<file path="config.mk">
export PLATFORM = ihp-sg13g2
export DESIGN_NAME = axis_packet_router_flat
export DESIGN_NICKNAME = d
export VERILOG_FILES = /design/src/rtl/axis_packet_router_if.sv /design/src/rtl/axis_packet_router.sv /design/src/flat_wrapper.sv
export SDC_FILE = /design/constraint.sdc
export NUM_CORES = 1
export LEC_CHECK = 0
export ABC_AREA = 1
export BUFFER_PORTS_ARGS = -buffer_cell sg13g2_buf_2
export CORE_ASPECT_RATIO = 1.2
export CORE_MARGIN = 20
export CORE_UTILIZATION = 53
export CTS_CLUSTER_DIAMETER = 80
export DETAILED_ROUTE_END_ITERATION = 16
export HOLD_SLACK_MARGIN = 0.02
export PLACE_DENSITY_LB_ADDON = 0.12
export SLEW_MARGIN = 10
export SYNTH_ARGS = -nofsm -noshare
export SYNTH_HDL_FRONTEND = slang
export SYNTH_SLANG_ARGS = --single-unit
</file>
<file path="constraint.sdc">
create_clock -name axis_aclk -period 1.9 [get_ports axis_aclk]
set_input_delay 0 -clock axis_aclk [delete_from_list [all_inputs] [get_ports axis_aclk]]
set_output_delay 0 -clock axis_aclk [all_outputs]
set_load 0.05 [all_outputs]
</file>
<file path="src/rtl/axis_packet_router_if.sv">
// AXI-Stream channel bundle used for the router's input and both outputs.
interface axis_packet_router_if #(
    parameter int DATA_WIDTH = 32
);
    logic [DATA_WIDTH-1:0] tdata;
    logic                  tvalid;
    logic                  tready;
    logic                  tlast;

    modport master (output tdata, output tvalid, output tlast, input tready);
    modport slave  (input tdata, input tvalid, input tlast, output tready);
endinterface

</file>
<file path="src/rtl/axis_packet_router.sv">
// Single-input, dual-output AXI-Stream packet router with a 2-entry input
// buffer, first-beat destination select and per-output packet counters.
//
// state      | meaning
// -----------+--------------------------------------------------------
// ST_IDLE    | head beat is a packet start; dest taken from its SEL_BIT
// ST_ROUTE_A | mid-packet, dest locked to m0a
// ST_ROUTE_B | mid-packet, dest locked to m0b
module axis_packet_router #(
    parameter int DATA_WIDTH = 32,
    parameter int SEL_BIT    = 31,
    parameter int CNT_WIDTH  = 16
) (
    input  logic                 axis_aclk,
    input  logic                 axis_areset,
    axis_packet_router_if.slave  s0k_axis,
    axis_packet_router_if.master m0a_axis,
    axis_packet_router_if.master m0b_axis,
    output logic [CNT_WIDTH-1:0] pkt_cnt_a,
    output logic [CNT_WIDTH-1:0] pkt_cnt_b
);

    typedef enum logic [1:0] {
        ST_IDLE    = 2'd0,
        ST_ROUTE_A = 2'd1,
        ST_ROUTE_B = 2'd2
    } state_t;

    state_t                 state_q, state_d;
    logic [DATA_WIDTH:0]    mem_q [2];
    logic                   wr_ptr_q, rd_ptr_q;
    logic [1:0]             count_q, count_d;
    logic                   rdy_q, rdy_d;
    logic [CNT_WIDTH-1:0]   cnt_a_q, cnt_a_d;
    logic [CNT_WIDTH-1:0]   cnt_b_q, cnt_b_d;

    logic [DATA_WIDTH:0]    head;
    logic                   head_valid;
    logic                   head_last;
    logic                   dest_b;
    logic                   push, pop;

    // Entry layout is {tlast, tdata}.
    assign head       = mem_q[rd_ptr_q];
    assign head_last  = head[DATA_WIDTH];
    assign head_valid = (count_q != 2'd0);
    assign dest_b     = (state_q == ST_ROUTE_B) ||
                        ((state_q == ST_IDLE) && head[SEL_BIT]);
    assign push       = s0k_axis.tvalid && rdy_q;
    assign pop        = head_valid && (dest_b ? m0b_axis.tready : m0a_axis.tready);

    always_comb begin
        state_d = state_q;
        count_d = count_q;
        cnt_a_d = cnt_a_q;
        cnt_b_d = cnt_b_q;

        unique case ({push, pop})
            2'b10:   count_d = count_q + 2'd1;
            2'b01:   count_d = count_q - 2'd1;
            default: count_d = count_q;
        endcase
        // Ready is registered so the input never sees a path from output tready.
        rdy_d = (count_d != 2'd2);

        if (pop) begin
            if (head_last) begin
                state_d = ST_IDLE;
                if (dest_b) cnt_b_d = cnt_b_q + 1'b1;
                else        cnt_a_d = cnt_a_q + 1'b1;
            end else if (state_q == ST_IDLE) begin
                state_d = dest_b ? ST_ROUTE_B : ST_ROUTE_A;
            end
        end
    end

    always_ff @(posedge axis_aclk or posedge axis_areset) begin
        if (axis_areset) begin
            state_q  <= ST_IDLE;
            wr_ptr_q <= 1'b0;
            rd_ptr_q <= 1'b0;
            count_q  <= 2'd0;
            rdy_q    <= 1'b0;
            cnt_a_q  <= '0;
            cnt_b_q  <= '0;
        end else begin
            state_q <= state_d;
            count_q <= count_d;
            rdy_q   <= rdy_d;
            cnt_a_q <= cnt_a_d;
            cnt_b_q <= cnt_b_d;
            if (push) wr_ptr_q <= ~wr_ptr_q;
            if (pop)  rd_ptr_q <= ~rd_ptr_q;
        end
    end

    always_ff @(posedge axis_aclk) begin
        if (push) mem_q[wr_ptr_q] <= {s0k_axis.tlast, s0k_axis.tdata};
    end

    assign s0k_axis.tready = rdy_q;

    assign m0a_axis.tdata  = head[DATA_WIDTH-1:0];
    assign m0a_axis.tlast  = head_last;
    assign m0a_axis.tvalid = head_valid && !dest_b;

    assign m0b_axis.tdata  = head[DATA_WIDTH-1:0];
    assign m0b_axis.tlast  = head_last;
    assign m0b_axis.tvalid = head_valid && dest_b;

    assign pkt_cnt_a = cnt_a_q;
    assign pkt_cnt_b = cnt_b_q;

endmodule

</file>
<file path="src/flat_wrapper.sv">
// flat-port wrapper written by rule: the top's interface ports become plain ports
module axis_packet_router_flat 
#(
    parameter int DATA_WIDTH = 32,
    parameter int SEL_BIT    = 31,
    parameter int CNT_WIDTH  = 16
)
  (axis_aclk, axis_areset, pkt_cnt_a, pkt_cnt_b, s0k_axis_tdata, s0k_axis_tvalid, s0k_axis_tlast, s0k_axis_tready, m0a_axis_tdata, m0a_axis_tvalid, m0a_axis_tlast, m0a_axis_tready, m0b_axis_tdata, m0b_axis_tvalid, m0b_axis_tlast, m0b_axis_tready);
  axis_packet_router_if #(.DATA_WIDTH(DATA_WIDTH)) s0k_axis_i ();
  axis_packet_router_if #(.DATA_WIDTH(DATA_WIDTH)) m0a_axis_i ();
  axis_packet_router_if #(.DATA_WIDTH(DATA_WIDTH)) m0b_axis_i ();
  input  logic axis_aclk;
  input  logic axis_areset;
  output logic [CNT_WIDTH-1:0] pkt_cnt_a;
  output logic [CNT_WIDTH-1:0] pkt_cnt_b;
  input wire logic [$bits(s0k_axis_i.tdata)-1:0] s0k_axis_tdata;
  input wire logic [$bits(s0k_axis_i.tvalid)-1:0] s0k_axis_tvalid;
  input wire logic [$bits(s0k_axis_i.tlast)-1:0] s0k_axis_tlast;
  output wire logic [$bits(s0k_axis_i.tready)-1:0] s0k_axis_tready;
  output wire logic [$bits(m0a_axis_i.tdata)-1:0] m0a_axis_tdata;
  output wire logic [$bits(m0a_axis_i.tvalid)-1:0] m0a_axis_tvalid;
  output wire logic [$bits(m0a_axis_i.tlast)-1:0] m0a_axis_tlast;
  input wire logic [$bits(m0a_axis_i.tready)-1:0] m0a_axis_tready;
  output wire logic [$bits(m0b_axis_i.tdata)-1:0] m0b_axis_tdata;
  output wire logic [$bits(m0b_axis_i.tvalid)-1:0] m0b_axis_tvalid;
  output wire logic [$bits(m0b_axis_i.tlast)-1:0] m0b_axis_tlast;
  input wire logic [$bits(m0b_axis_i.tready)-1:0] m0b_axis_tready;
  assign s0k_axis_i.tdata = s0k_axis_tdata;
  assign s0k_axis_i.tvalid = s0k_axis_tvalid;
  assign s0k_axis_i.tlast = s0k_axis_tlast;
  assign s0k_axis_tready = s0k_axis_i.tready;
  assign m0a_axis_tdata = m0a_axis_i.tdata;
  assign m0a_axis_tvalid = m0a_axis_i.tvalid;
  assign m0a_axis_tlast = m0a_axis_i.tlast;
  assign m0a_axis_i.tready = m0a_axis_tready;
  assign m0b_axis_tdata = m0b_axis_i.tdata;
  assign m0b_axis_tvalid = m0b_axis_i.tvalid;
  assign m0b_axis_tlast = m0b_axis_i.tlast;
  assign m0b_axis_i.tready = m0b_axis_tready;
  axis_packet_router #(.DATA_WIDTH(DATA_WIDTH), .SEL_BIT(SEL_BIT), .CNT_WIDTH(CNT_WIDTH)) u_core (.axis_aclk(axis_aclk), .axis_areset(axis_areset), .s0k_axis(s0k_axis_i), .m0a_axis(m0a_axis_i), .m0b_axis(m0b_axis_i), .pkt_cnt_a(pkt_cnt_a), .pkt_cnt_b(pkt_cnt_b));
endmodule
</file>
==> impl_results.md, run 1 <==
- Most frequent cells in the layout: 138 x buf_2, 105 x dfrbpq_1, 86 x nand2_1
- Max_cap viols: 0
- Type of the most critical hold path: in2reg
- Outcome: complete, but fails checks
- DRC Markers: 0
- Cell accounting for the most synthesized area: dfrbpq_1
- Total wire length: 15910 µm
- Largest net degree at the start of global routing: 17
- Data arrival, critical path: roughly 1.7 ns
- Layout net count: roughly 770
- Synth cell types: 21
- Pins Over Slew Limit: 0
- Synth area leaders: dfrbpq_1 60%, o21ai_1 7.6%, nand2_1 7.2%
- Skew-Pair Late Insertion Delay: around 0.34 ns
- Post-Syn Area: 8637 µm²
- Setup crit start kind: flop
- Share of the synthesized area in the top cell type: 0.5956
- First-pass DRT Iterations: 4
- Pleak: 356.7 nW
- Fmax: 658.7 MHz
- WP data required: 2.12 ns
- # rows: 36
- Hold Slack: 0.2277 ns
- Antenna viol nets, final: 0
- Share of layout cells above drive strength 1: 0.2163
- Cell count after synthesis: about 490
- Root Buffer: buf_4
- DP HPWL: between 10000 and 15000 µm
- Die ar.: 28150 µm²
- Initial Utilization: 0.5464
- Metal2 Resource Use GR: 0.2086
- Clock transition at the registers of the reported paths: 0.04 ns
- Worst Path Max Fanout: 6
- IO Pins: 139
- Aggregate global-route resource usage: 0.07768
- Failing checks: fanout limit
- CTS Buf Count: 17
- First DRT Iteration DRCs: 116
- CORE AREA: 15810 µm²
- Tmin final: between 1.5 and 2 ns
- Die X: roughly 160 µm
- Commonest non-fill, non-tap cell in the layout: buf_2
- GRT Metal3 Usage: 0.1138
- Via density: 5.018
- First-pass GRT wire length: 24510 µm
- Post-synthesis area per instance: 17.66 µm²
- Pwr Density: 863.9 nW/µm²
- Endpoints failing setup: 0
- DR WL/cell: 21.65 µm
- Area growth, synth to finish: 30.25%
- VDD IR max: around 12000 µV
- Most common cell on crit path: nand2_1
- CP Cell Sequence: inv_1, nand2_1, nand3_1, nand2_1, nor3_1, nand2_2, nor2_2, nand4_1, nor2_1, xor2_1
- Max stage delay on crit path: 0.22 ns
- Final cell count without fillers: 735
- Dpl cells: 673
- Slew HR: 0.8968
- Fin crit share: 0.7990
- Worst Skew: between 0.003 and 0.004 ns
- YS warnings: 1
- Clock tree buffer depth: 2
- Vias: roughly 3700
- N_diodes: 0
- Grt ovf: 0
- Total clock sinks: between 100 and 150
- Gpl congestion: approximately 0.56
- Pins over their fanout limit: 1
- Yosys reg bits: 105
- Least-Margin Pin Slew: between 0.2 and 0.3 ns
- Number of tap instances: 0
- Setup TNS: 0 ns
- Critical-path top delay cell: dfrbpq_1
- Fin. Hold Viols: 0
- Vias in the first global route: 3857
- CP Class: reg2reg
- H-tree levels: 4
- Chip height: between 150 and 200 µm
- Gr busiest metal: Metal2
- CTS tree: built
- Worst setup EP type: flop
- Antenna violations before repair: 0
- RSZ-0062 raised after global routing: false
- Port bufs: 138
- Metal4 Track Usage GR: 0
- Sequential fraction of the synthesis area: 0.5956
- PostCTS Resize Cnt: 0
## final cells by class
cell class,count,area [µm²]
clock buffers,17,391.9
multi-input cells,273,2769
flip-flops and latches,105,5144
repair buffers,209,2112
fillers,756,4558
clock inverters,7,38.10
inverters,58,315.7
tie cells,66,479.0
## power by group
part           switching [mW]  total (mW)  internal [mW]
registers               0.274        4.36           4.09
logic                    2.90        4.20           1.29
clock network           0.514        1.16          0.647
total                    3.69        9.72           6.03
## layer usage
layer | share of wire | vias up | wire length, µm
Metal1 | - | 2026 | -
Metal2 | 0.59 | 1630 | 9331
Metal3 | 0.40 | 32 | 6422
Metal4 | 0.010 | 0 | 160
Metal5 | 0 | - | 0
## through the flow
step	power (mW)	utilization	cell area (µm²)	worst slack (ns)
floorplan	7.506	-	9108	0.1393
global placement	8.459	0.6452	10200	0.4970
detailed placement	8.545	0.6452	10200	0.3773
CTS	9.787	0.7117	11250	0.3704
global route	10.16	0.7117	11250	0.1789
finish	9.718	0.7117	11250	0.3819
## state kept, by name, indices dropped and copies added (netlist names)
signal	flops
u_core.wr_ptr_q	1
u_core.s0k_axis.tready	1
u_core.pkt_cnt_a	16
u_core.mem_q	66
u_core.state_q	2
u_core.count_q	2
u_core.pkt_cnt_b	16
u_core.rd_ptr_q	1
## cell usage after synthesis
cell and number:
nor2_1 14, nor2_2 2, a21oi_1 5, nand2_1 86, buf_1 50, mux2_1 31
nand2_2 1, nand4_1 3, inv_1 58, xor2_1 9, tiehi 1, buf_4 1
nor3_2 1, o21ai_1 72, nand3_1 11, dfrbpq_1 105, nand2b_1 4, xnor2_1 23
buf_8 1, nor2b_1 7, nor3_1 4
## repair_timing
action	in CTS	in global routing
hold endpoints to repair	78	0
setup buffers	0	0
hold buffers	38	0
setup endpoints to repair	0	0
## critical path, delay by kind of cell, from the launching register on
family | cells | cell delay, ns
xor gates and xnor gates | 1 | 0.12
buffers and inverters | 1 | 0.05
DFF | 1 | 0.22
and+or+nand+nor | 8 | 1.02
## final timing paths
| check | from | to | slack (ns) | cells after the start |
|---|---|---|---|---|
| max in group asynchronous | axis_areset | u_core.pkt_cnt_b[9] | 0.96 | 5 |
| min reg2reg | u_core.pkt_cnt_b[15] | u_core.pkt_cnt_b[15] | 0.28 | 1 |
| min | s0k_axis_tdata[6] | u_core.mem_q[0][6] | 0.23 | 4 |
| max reg2reg | u_core.rd_ptr_q | u_core.pkt_cnt_b[15] | 0.38 | 10 |
| max | u_core.rd_ptr_q | u_core.pkt_cnt_b[15] | 0.38 | 10 |
| min in group asynchronous | axis_areset | u_core.pkt_cnt_b[15] | 0.41 | 3 |
## kinds of logic after synthesis
family                    after synthesis  synth area share
muxes                                  31           0.06513
and+or+nand+nor                       133            0.1208
other                                   1         0.0008403
buffers and inverters                 110           0.08298
DFF                                   105            0.5956
xor gates and xnor gates               32           0.05378
AOI/OAI and AO/OA                      77           0.08088
(Power assumes the default switching activity.)
==> inputs of run 2 (changes only) <==
Clock period 1.9 ns to 1.4 ns, I/O delays scaled along.
==> run 2 against run 1 <==
- the run still ends with fanout limit unresolved
- clock skew is 0.0011 ns lower
- clock power is 36% higher
- non-clock buffer count is 13 higher
- die area stayed put
==> impl_results.md, run 2 (synthesized netlist as in run 1, its figures left out) <==
- First-pass GRT wire length: 25260 µm (+3.1%)
- CTS Buf Count: 17 (unchanged)
- Area growth, synth to finish: 32.50%
- CORE AREA: 15810 µm² (unchanged)
- Chip height: 179.8 µm (unchanged)
- Number of tap instances: 0 (unchanged)
- R2r startpoint: u_core.rd_ptr_q
- Type of the most critical hold path: in2reg
- Share of layout cells above drive strength 1: 0.2500 (+0.03367)
- Final instance area: 11440 µm² (+1.7%)
- Pins Over Slew Limit: 0 (unchanged)
- DR WL/cell: 21.78 µm (+0.57%)
- Data arrival, critical path: 1.54 ns (-0.20 ns)
- N_diodes: 0 (unchanged)
- IO Pins: 139 (unchanged)
- Fin. Hold Viols: 0 (unchanged)
- Total wire length: 16290 µm (+2.4%)
- Commonest non-fill, non-tap cell in the layout: buf_2
- Most frequent cells in the layout: 146 x buf_2, 100 x dfrbpq_1, 85 x nand2_1
- Aggregate global-route resource usage: 0.07963 (+0.001944)
- Clock tree buffer depth: 2 (unchanged)
- Fmax: 758.4 MHz (+15%)
- Clock Power Share: 0.118 (about the same)
- Grt ovf: 0 (unchanged)
- First-pass DRT Iterations: 4 (unchanged)
- Top reg by flops: u_core.mem_q
- Fillers: 743 (-1.7%)
- Vias in the first global route: 3957 (+2.6%)
- WP data required: 1.62 ns (-0.50 ns)
- Pins over their fanout limit: 1 (unchanged)
- Total clock sinks: 105 (unchanged)
- Root Buffer: buf_4
- Hold path endpoint: u_core.rd_ptr_q
- Layout net count: 781 (+1.7%)
- Largest register FFs: 66 (unchanged)
- Skew-Pair Late Insertion Delay: 0.34 ns (about the same)
- Die X: 156.5 µm (unchanged)
- Psw: 5.057 mW (+37%)
- Register area: 5153 µm² (+0.18%)
- Vias: 3730 (+1.1%)
- Fin crit share: 0.9419 (+0.1429)
- Setup crit start kind: flop
- Pleak: 347.4 nW (-2.6%)
- Worst Path Max Fanout: 5 (-1)
- Pwr Density: 1165 nW/µm² (+35%)
- Max_cap viols: 0 (unchanged)
- Tmin final: 1.319 ns (-0.1995 ns)
- Slew HR: 0.9140 (+0.01726)
- Least-Margin Pin Slew: 0.2155 ns (-0.04327 ns)
- Hold Slack: 0.04615 ns (-0.1815 ns)
- Cell internal pwr: 8.280 mW (+37%)
- Antenna violations before repair: 0 (unchanged)
- # rows: 36 (unchanged)
- Outcome: complete, but fails checks
- Hold path startpoint: m0b_axis_tready
- VDD IR max: 15060 µV (+26%)
- First DRT Iteration DRCs: 143 (+23%)
- Port bufs: 138 (unchanged)
- Endpoints failing setup: 0 (unchanged)
- Largest net degree at the start of global routing: 17 (unchanged)
- Critical Path Start: u_core.rd_ptr_q
- Worst setup EP type: flop
- Gpl congestion: 0.5745 (+2.6%)
- CTS tree: built
- Worst reg2reg path endpoint: u_core.pkt_cnt_b[14]
- Flop pwr share: 0.445 (-0.004)
- Multi-input logic area: 2811 µm² (+1.5%)
- Final Util: 0.7239 (+0.01228)
- Die ar.: 28150 µm² (unchanged)
- Sw Ratio: 0.3791 (-0.0008221)
- Clock transition at the registers of the reported paths: 0.04 ns (about the same)
- R2r setup slk: 0.08 ns (-0.30 ns)
- Initial Utilization: 0.5464 (unchanged)
- CP Class: reg2reg
- DRC Markers: 0 (unchanged)
- Area after DPL: 10300 µm² (+0.98%)
- DP HPWL: 12570 µm (+2.5%)
- Comb pwr share: 0.437 (+0.005)
- Via density: 4.987 (-0.62%)
- Setup TNS: 0 ns (unchanged)
- Antenna viol nets, final: 0 (unchanged)
- WHS Path Cells: 6 (+2)
- Worst Skew: 0.002027 ns (-0.001110 ns)
- FF-to-FF path depth: 11 (+1)
- Failing checks: fanout limit
- H-tree levels: 4 (unchanged)
run 2: worst max path at each step:
stage | endpoint | cells after the start
5_1_grt | u_core.s0k_axis.tready | 13
6_report | u_core.pkt_cnt_b[14] | 11
3_3_place_gp | u_core.pkt_cnt_a[15] | 9
3_5_place_dp | u_core.pkt_cnt_a[15] | 9
4_1_cts | u_core.pkt_cnt_a[15] | 9
2_1_floorplan | u_core.pkt_cnt_a[15] | 8
run 2: layer usage:
metal,vias to the layer above,routed length [µm],track usage
Metal1,2056,-,-
Metal2,1638,9457,0.2164
Metal3,36,6637,0.1147
Metal4,0,193,0
Metal5,-,0,0
run 2: area by class of cell:
| class | instances | area share |
|---|---|---|
| timing repair buffer | 222 | 0.1971 |
| inverter | 58 | 0.02759 |
| multi-input combinational | 273 | 0.2456 |
| sequential | 105 | 0.4503 |
| clock inverter | 7 | 0.003330 |
| clock buffer | 17 | 0.03425 |
| tie | 66 | 0.04186 |
run 2: critical path: stages, from the launching register on:
cell      delay [ns]
dfrbpq_2        0.21
inv_1           0.04
nand2_1         0.06
nand3_1         0.06
nand2_1         0.07
buf_2           0.11
nor3_2          0.12
nand2_2         0.09
nor2_2          0.06
nand4_1         0.16
nor2b_1         0.12
xor2_1          0.12
run 2: per-stage QoR:
step | cells | total power [mW] | setup slack [ns]
after floorplan | 554 | 10.20 | -0.3519
after global placement | 682 | 11.54 | 0.05962
after detailed placement | 682 | 11.66 | 0.03896
after CTS | 742 | 13.34 | 0.01690
after global routing | 748 | 13.96 | -0.03747
final | 748 | 13.34 | 0.08140
run 2: repair_timing:
action	4_1_cts	5_1_grt
pin swaps	0	6
hold endpoints to repair	70	0
resized for setup	7	14
hold buffers	36	0
cloned	0	0
setup buffers	0	6
endpoints found under the setup margin	47	49
run 2: power by group through the flow:
stage	registers, mW	clock network, mW	logic (mW)
after CTS	5.93	1.62	5.80
after floorplan	6.07	0	4.13
after global placement	5.95	0	5.60
after detailed placement	5.97	0	5.69
final	5.94	1.58	5.82
after global routing	6.02	1.72	6.21
==> inputs of run 3 (changes only) <==
Clock period 1.4 ns to 1.35 ns, I/O delays scaled along.
==> run 3 against run 2 <==
- clock power rose by 4%
- global-route usage fell by 0.083 points
- critical path depth is 1 lower
- combinational power is 7.7% higher
- worst hold slack gained 0.18 ns
- via count grew 0.94%
- register-to-register slack hardly changed
- cell count rose by 1.1%
- first-iteration DRC count down 8.4%
- the flow still finishes with violations (fanout limit)
- largest cell class unchanged
- largest power group is now combinational cells
- critical path type unchanged
==> impl_results.md, run 3 (synthesized netlist as in run 1, its figures left out) <==
- Outcome: complete, but fails checks
- Failing checks: fanout limit
- DRC Markers: 0 (unchanged)
- Worst setup EP type: flop
- Fmax: 797.4 MHz (+5.2%)
- First-pass GRT wire length: 24740 µm (-2.1%)
- Layout net count: 789 (+1.0%)
- Setup crit start kind: flop
- Pins Over Slew Limit: 0 (unchanged)
- First DRT Iteration DRCs: 131 (-8.4%)
- Commonest non-fill, non-tap cell in the layout: buf_2
- Max_cap viols: 0 (unchanged)
- Top reg by flops: u_core.mem_q
- Final Util: 0.7366 (+0.01263)
- Vias: 3765 (+0.94%)
- Data arrival, critical path: 1.47 ns (-0.07 ns)
- Hold Slack: 0.2217 ns (+0.1755 ns)
- Fin. Hold Viols: 0 (unchanged)
- Total clock sinks: 105 (unchanged)
- R2r setup slk: 0.1 ns (about the same)
- RSZ-0062 raised after global routing: true
- Worst reg2reg path endpoint: u_core.pkt_cnt_b[15]
- # rows: 36 (unchanged)
- Worst slack at placement: -0.05407 ns (-0.09303 ns)
- Clock transition at the registers of the reported paths: 0.04 ns (about the same)
- Hold path endpoint: u_core.mem_q[1][18]
- Worst Skew: 0.004464 ns (+0.002437 ns)
- Pleak: 341.7 nW (-1.6%)
- Pwr Density: 1209 nW/µm² (+3.8%)
- Worst Path Max Fanout: 6 (+1)
- Final instance area: 11640 µm² (+1.7%)
- Aggregate global-route resource usage: 0.07880 (-0.0008279)
- Die X: 156.5 µm (unchanged)
- Type of the most critical hold path: in2reg
- Most common cell on crit path: nand2_2
- Multi-input logic area: 2861 µm² (+1.8%)
- Fin crit share: 0.9289 (-0.01297)
- Largest register FFs: 66 (unchanged)
- CORE AREA: 15810 µm² (unchanged)
- Fillers: 714 (-3.9%)
- Total wire length: 16530 µm (+1.5%)
- Buf/Inv on CP: 1 (-1)
- Hold path startpoint: s0k_axis_tdata[18]
- Die ar.: 28150 µm² (unchanged)
- Vias in the first global route: 3929 (-0.71%)
- Register area: 5155 µm² (about the same)
- CP Class: reg2reg
- Number of tap instances: 0 (unchanged)
- Grt ovf: 0 (unchanged)
- Slew HR: 0.9088 (-0.005235)
- Port bufs: 138 (unchanged)
- Gpl congestion: 0.5404 (-5.9%)
- IO Pins: 139 (unchanged)
- WP data required: 1.57 ns (-0.05 ns)
- Area growth, synth to finish: 34.81%
- CTS tree: built
- Root Buffer: buf_4
- Most frequent cells in the layout: 130 x buf_2, 99 x dfrbpq_1, 80 x nand2_1
- DR WL/cell: 21.86 µm (+0.39%)
- Via density: 4.980 (-0.13%)
- Least-Margin Pin Slew: 0.2287 ns (+0.01313 ns)
- Clock tree buffer depth: 2 (unchanged)
- WHS Path Cells: 4 (-2)
- CP Cell Sequence: inv_1, nand2_2, nand3_1, nand2_2, nor3_2, nand2_2, nor2_2, nand4_1, nor2_1, xor2_1
- CTS Buf Count: 17 (unchanged)
- First-pass DRT Iterations: 4 (unchanged)
- Endpoints failing setup: 0 (unchanged)
- Critical-path top delay cell: dfrbpq_2
- Largest net degree at the start of global routing: 17 (unchanged)
- H-tree levels: 4 (unchanged)
- Antenna violations before repair: 0 (unchanged)
- Tmin final: 1.254 ns (-0.06460 ns)
- DP HPWL: 12850 µm (+2.2%)
- R2r startpoint: u_core.rd_ptr_q
- Initial Utilization: 0.5464 (unchanged)
- Antenna viol nets, final: 0 (unchanged)
- CP delay by family, top: simple AND/OR/NAND/NOR gates
- Final WS setup: 0.09600 ns (+0.01460 ns)
- Area after DPL: 10340 µm² (+0.42%)
- Chip height: 179.8 µm (unchanged)
- VDD IR max: 19940 µV (+32%)
- N_diodes: 0 (unchanged)
- Pins over their fanout limit: 1 (unchanged)
- Max stage delay on crit path: 0.21 ns (about the same)
- FF-to-FF path depth: 10 (-1)
- Share of layout cells above drive strength 1: 0.2632 (+0.01323)
- Skew-Pair Late Insertion Delay: 0.34 ns (about the same)
-- run 3: changes by cell type in the layout (fill, tap and decap cells not counted), sizes merged --
cell         previous run  this run
buf                   203       210
dlygate4sd3            36        37
-- run 3: timing repair --
item                                   CTS  global route
setup buffers                            0             6
pin swaps                                0             7
hold buffers                            37             0
gates resized for setup                  9            42
setup endpoints to repair               58            65
cloned                                   0             0
endpoints found under the hold margin   73             0
-- run 3: worst register-to-register path: cells and delay by family, from the launching register on --
family | cells | stage delay [ns]
simple gates | 8 | 0.75
flops | 1 | 0.21
xor+xnor | 1 | 0.12
buf+inv | 1 | 0.05
-- run 3: stage by stage --
step | cells | setup TNS (ns) | total power, mW
after global placement | 689 | 0 | 11.97
after detailed placement | 689 | -0.1135 | 12.12
after global routing | 756 | -0.08047 | 14.69
after CTS | 750 | 0 | 13.90
after floorplan | 554 | -4.127 | 10.57
final | 756 | 0 | 14.08
-- run 3: cell type report --
cell class,instances,share of cell area
sequential,105,0.4427
inverter,58,0.02758
tie,66,0.04114
clock buffer,17,0.03366
multi-input combinational,273,0.2458
timing repair buffer,230,0.2059
clock inverter,7,0.003273
-- run 3: layer usage --
metal / vias up / wire (µm) / track usage / share of wire
Metal2: 1653 / 9476 / 0.2159 / 0.57
Metal3: 39 / 6862 / 0.1122 / 0.42
Metal1: 2073 / - / - / -
Metal5: - / 0 / 0 / 0
Metal4: 0 / 186 / 0 / 0.011
-- run 3: where the power goes --
| group | switching (mW) | total [mW] | internal, mW |
|---|---|---|---|
| Combinational | 4.20 | 6.27 | 2.07 |
| Clock | 0.734 | 1.65 | 0.911 |
| Sequential | 0.397 | 6.17 | 5.77 |
-- run 3: worst max-delay path by stage --
stage | startpoint | endpoint | slack [ns] | cells past startpoint
global route | u_core.rd_ptr_q | u_core.pkt_cnt_b[15] | -0.05 | 9
CTS | u_core.rd_ptr_q | m0b_axis_tdata[23] | 0.006 | 5
detailed placement | u_core.rd_ptr_q | u_core.pkt_cnt_b[15] | -0.05 | 9
global placement | u_core.rd_ptr_q | m0a_axis_tdata[29] | 0.001 | 5
finish | u_core.rd_ptr_q | u_core.pkt_cnt_b[15] | 0.1 | 10
floorplan | u_core.rd_ptr_q | u_core.pkt_cnt_a[15] | -0.40 | 8
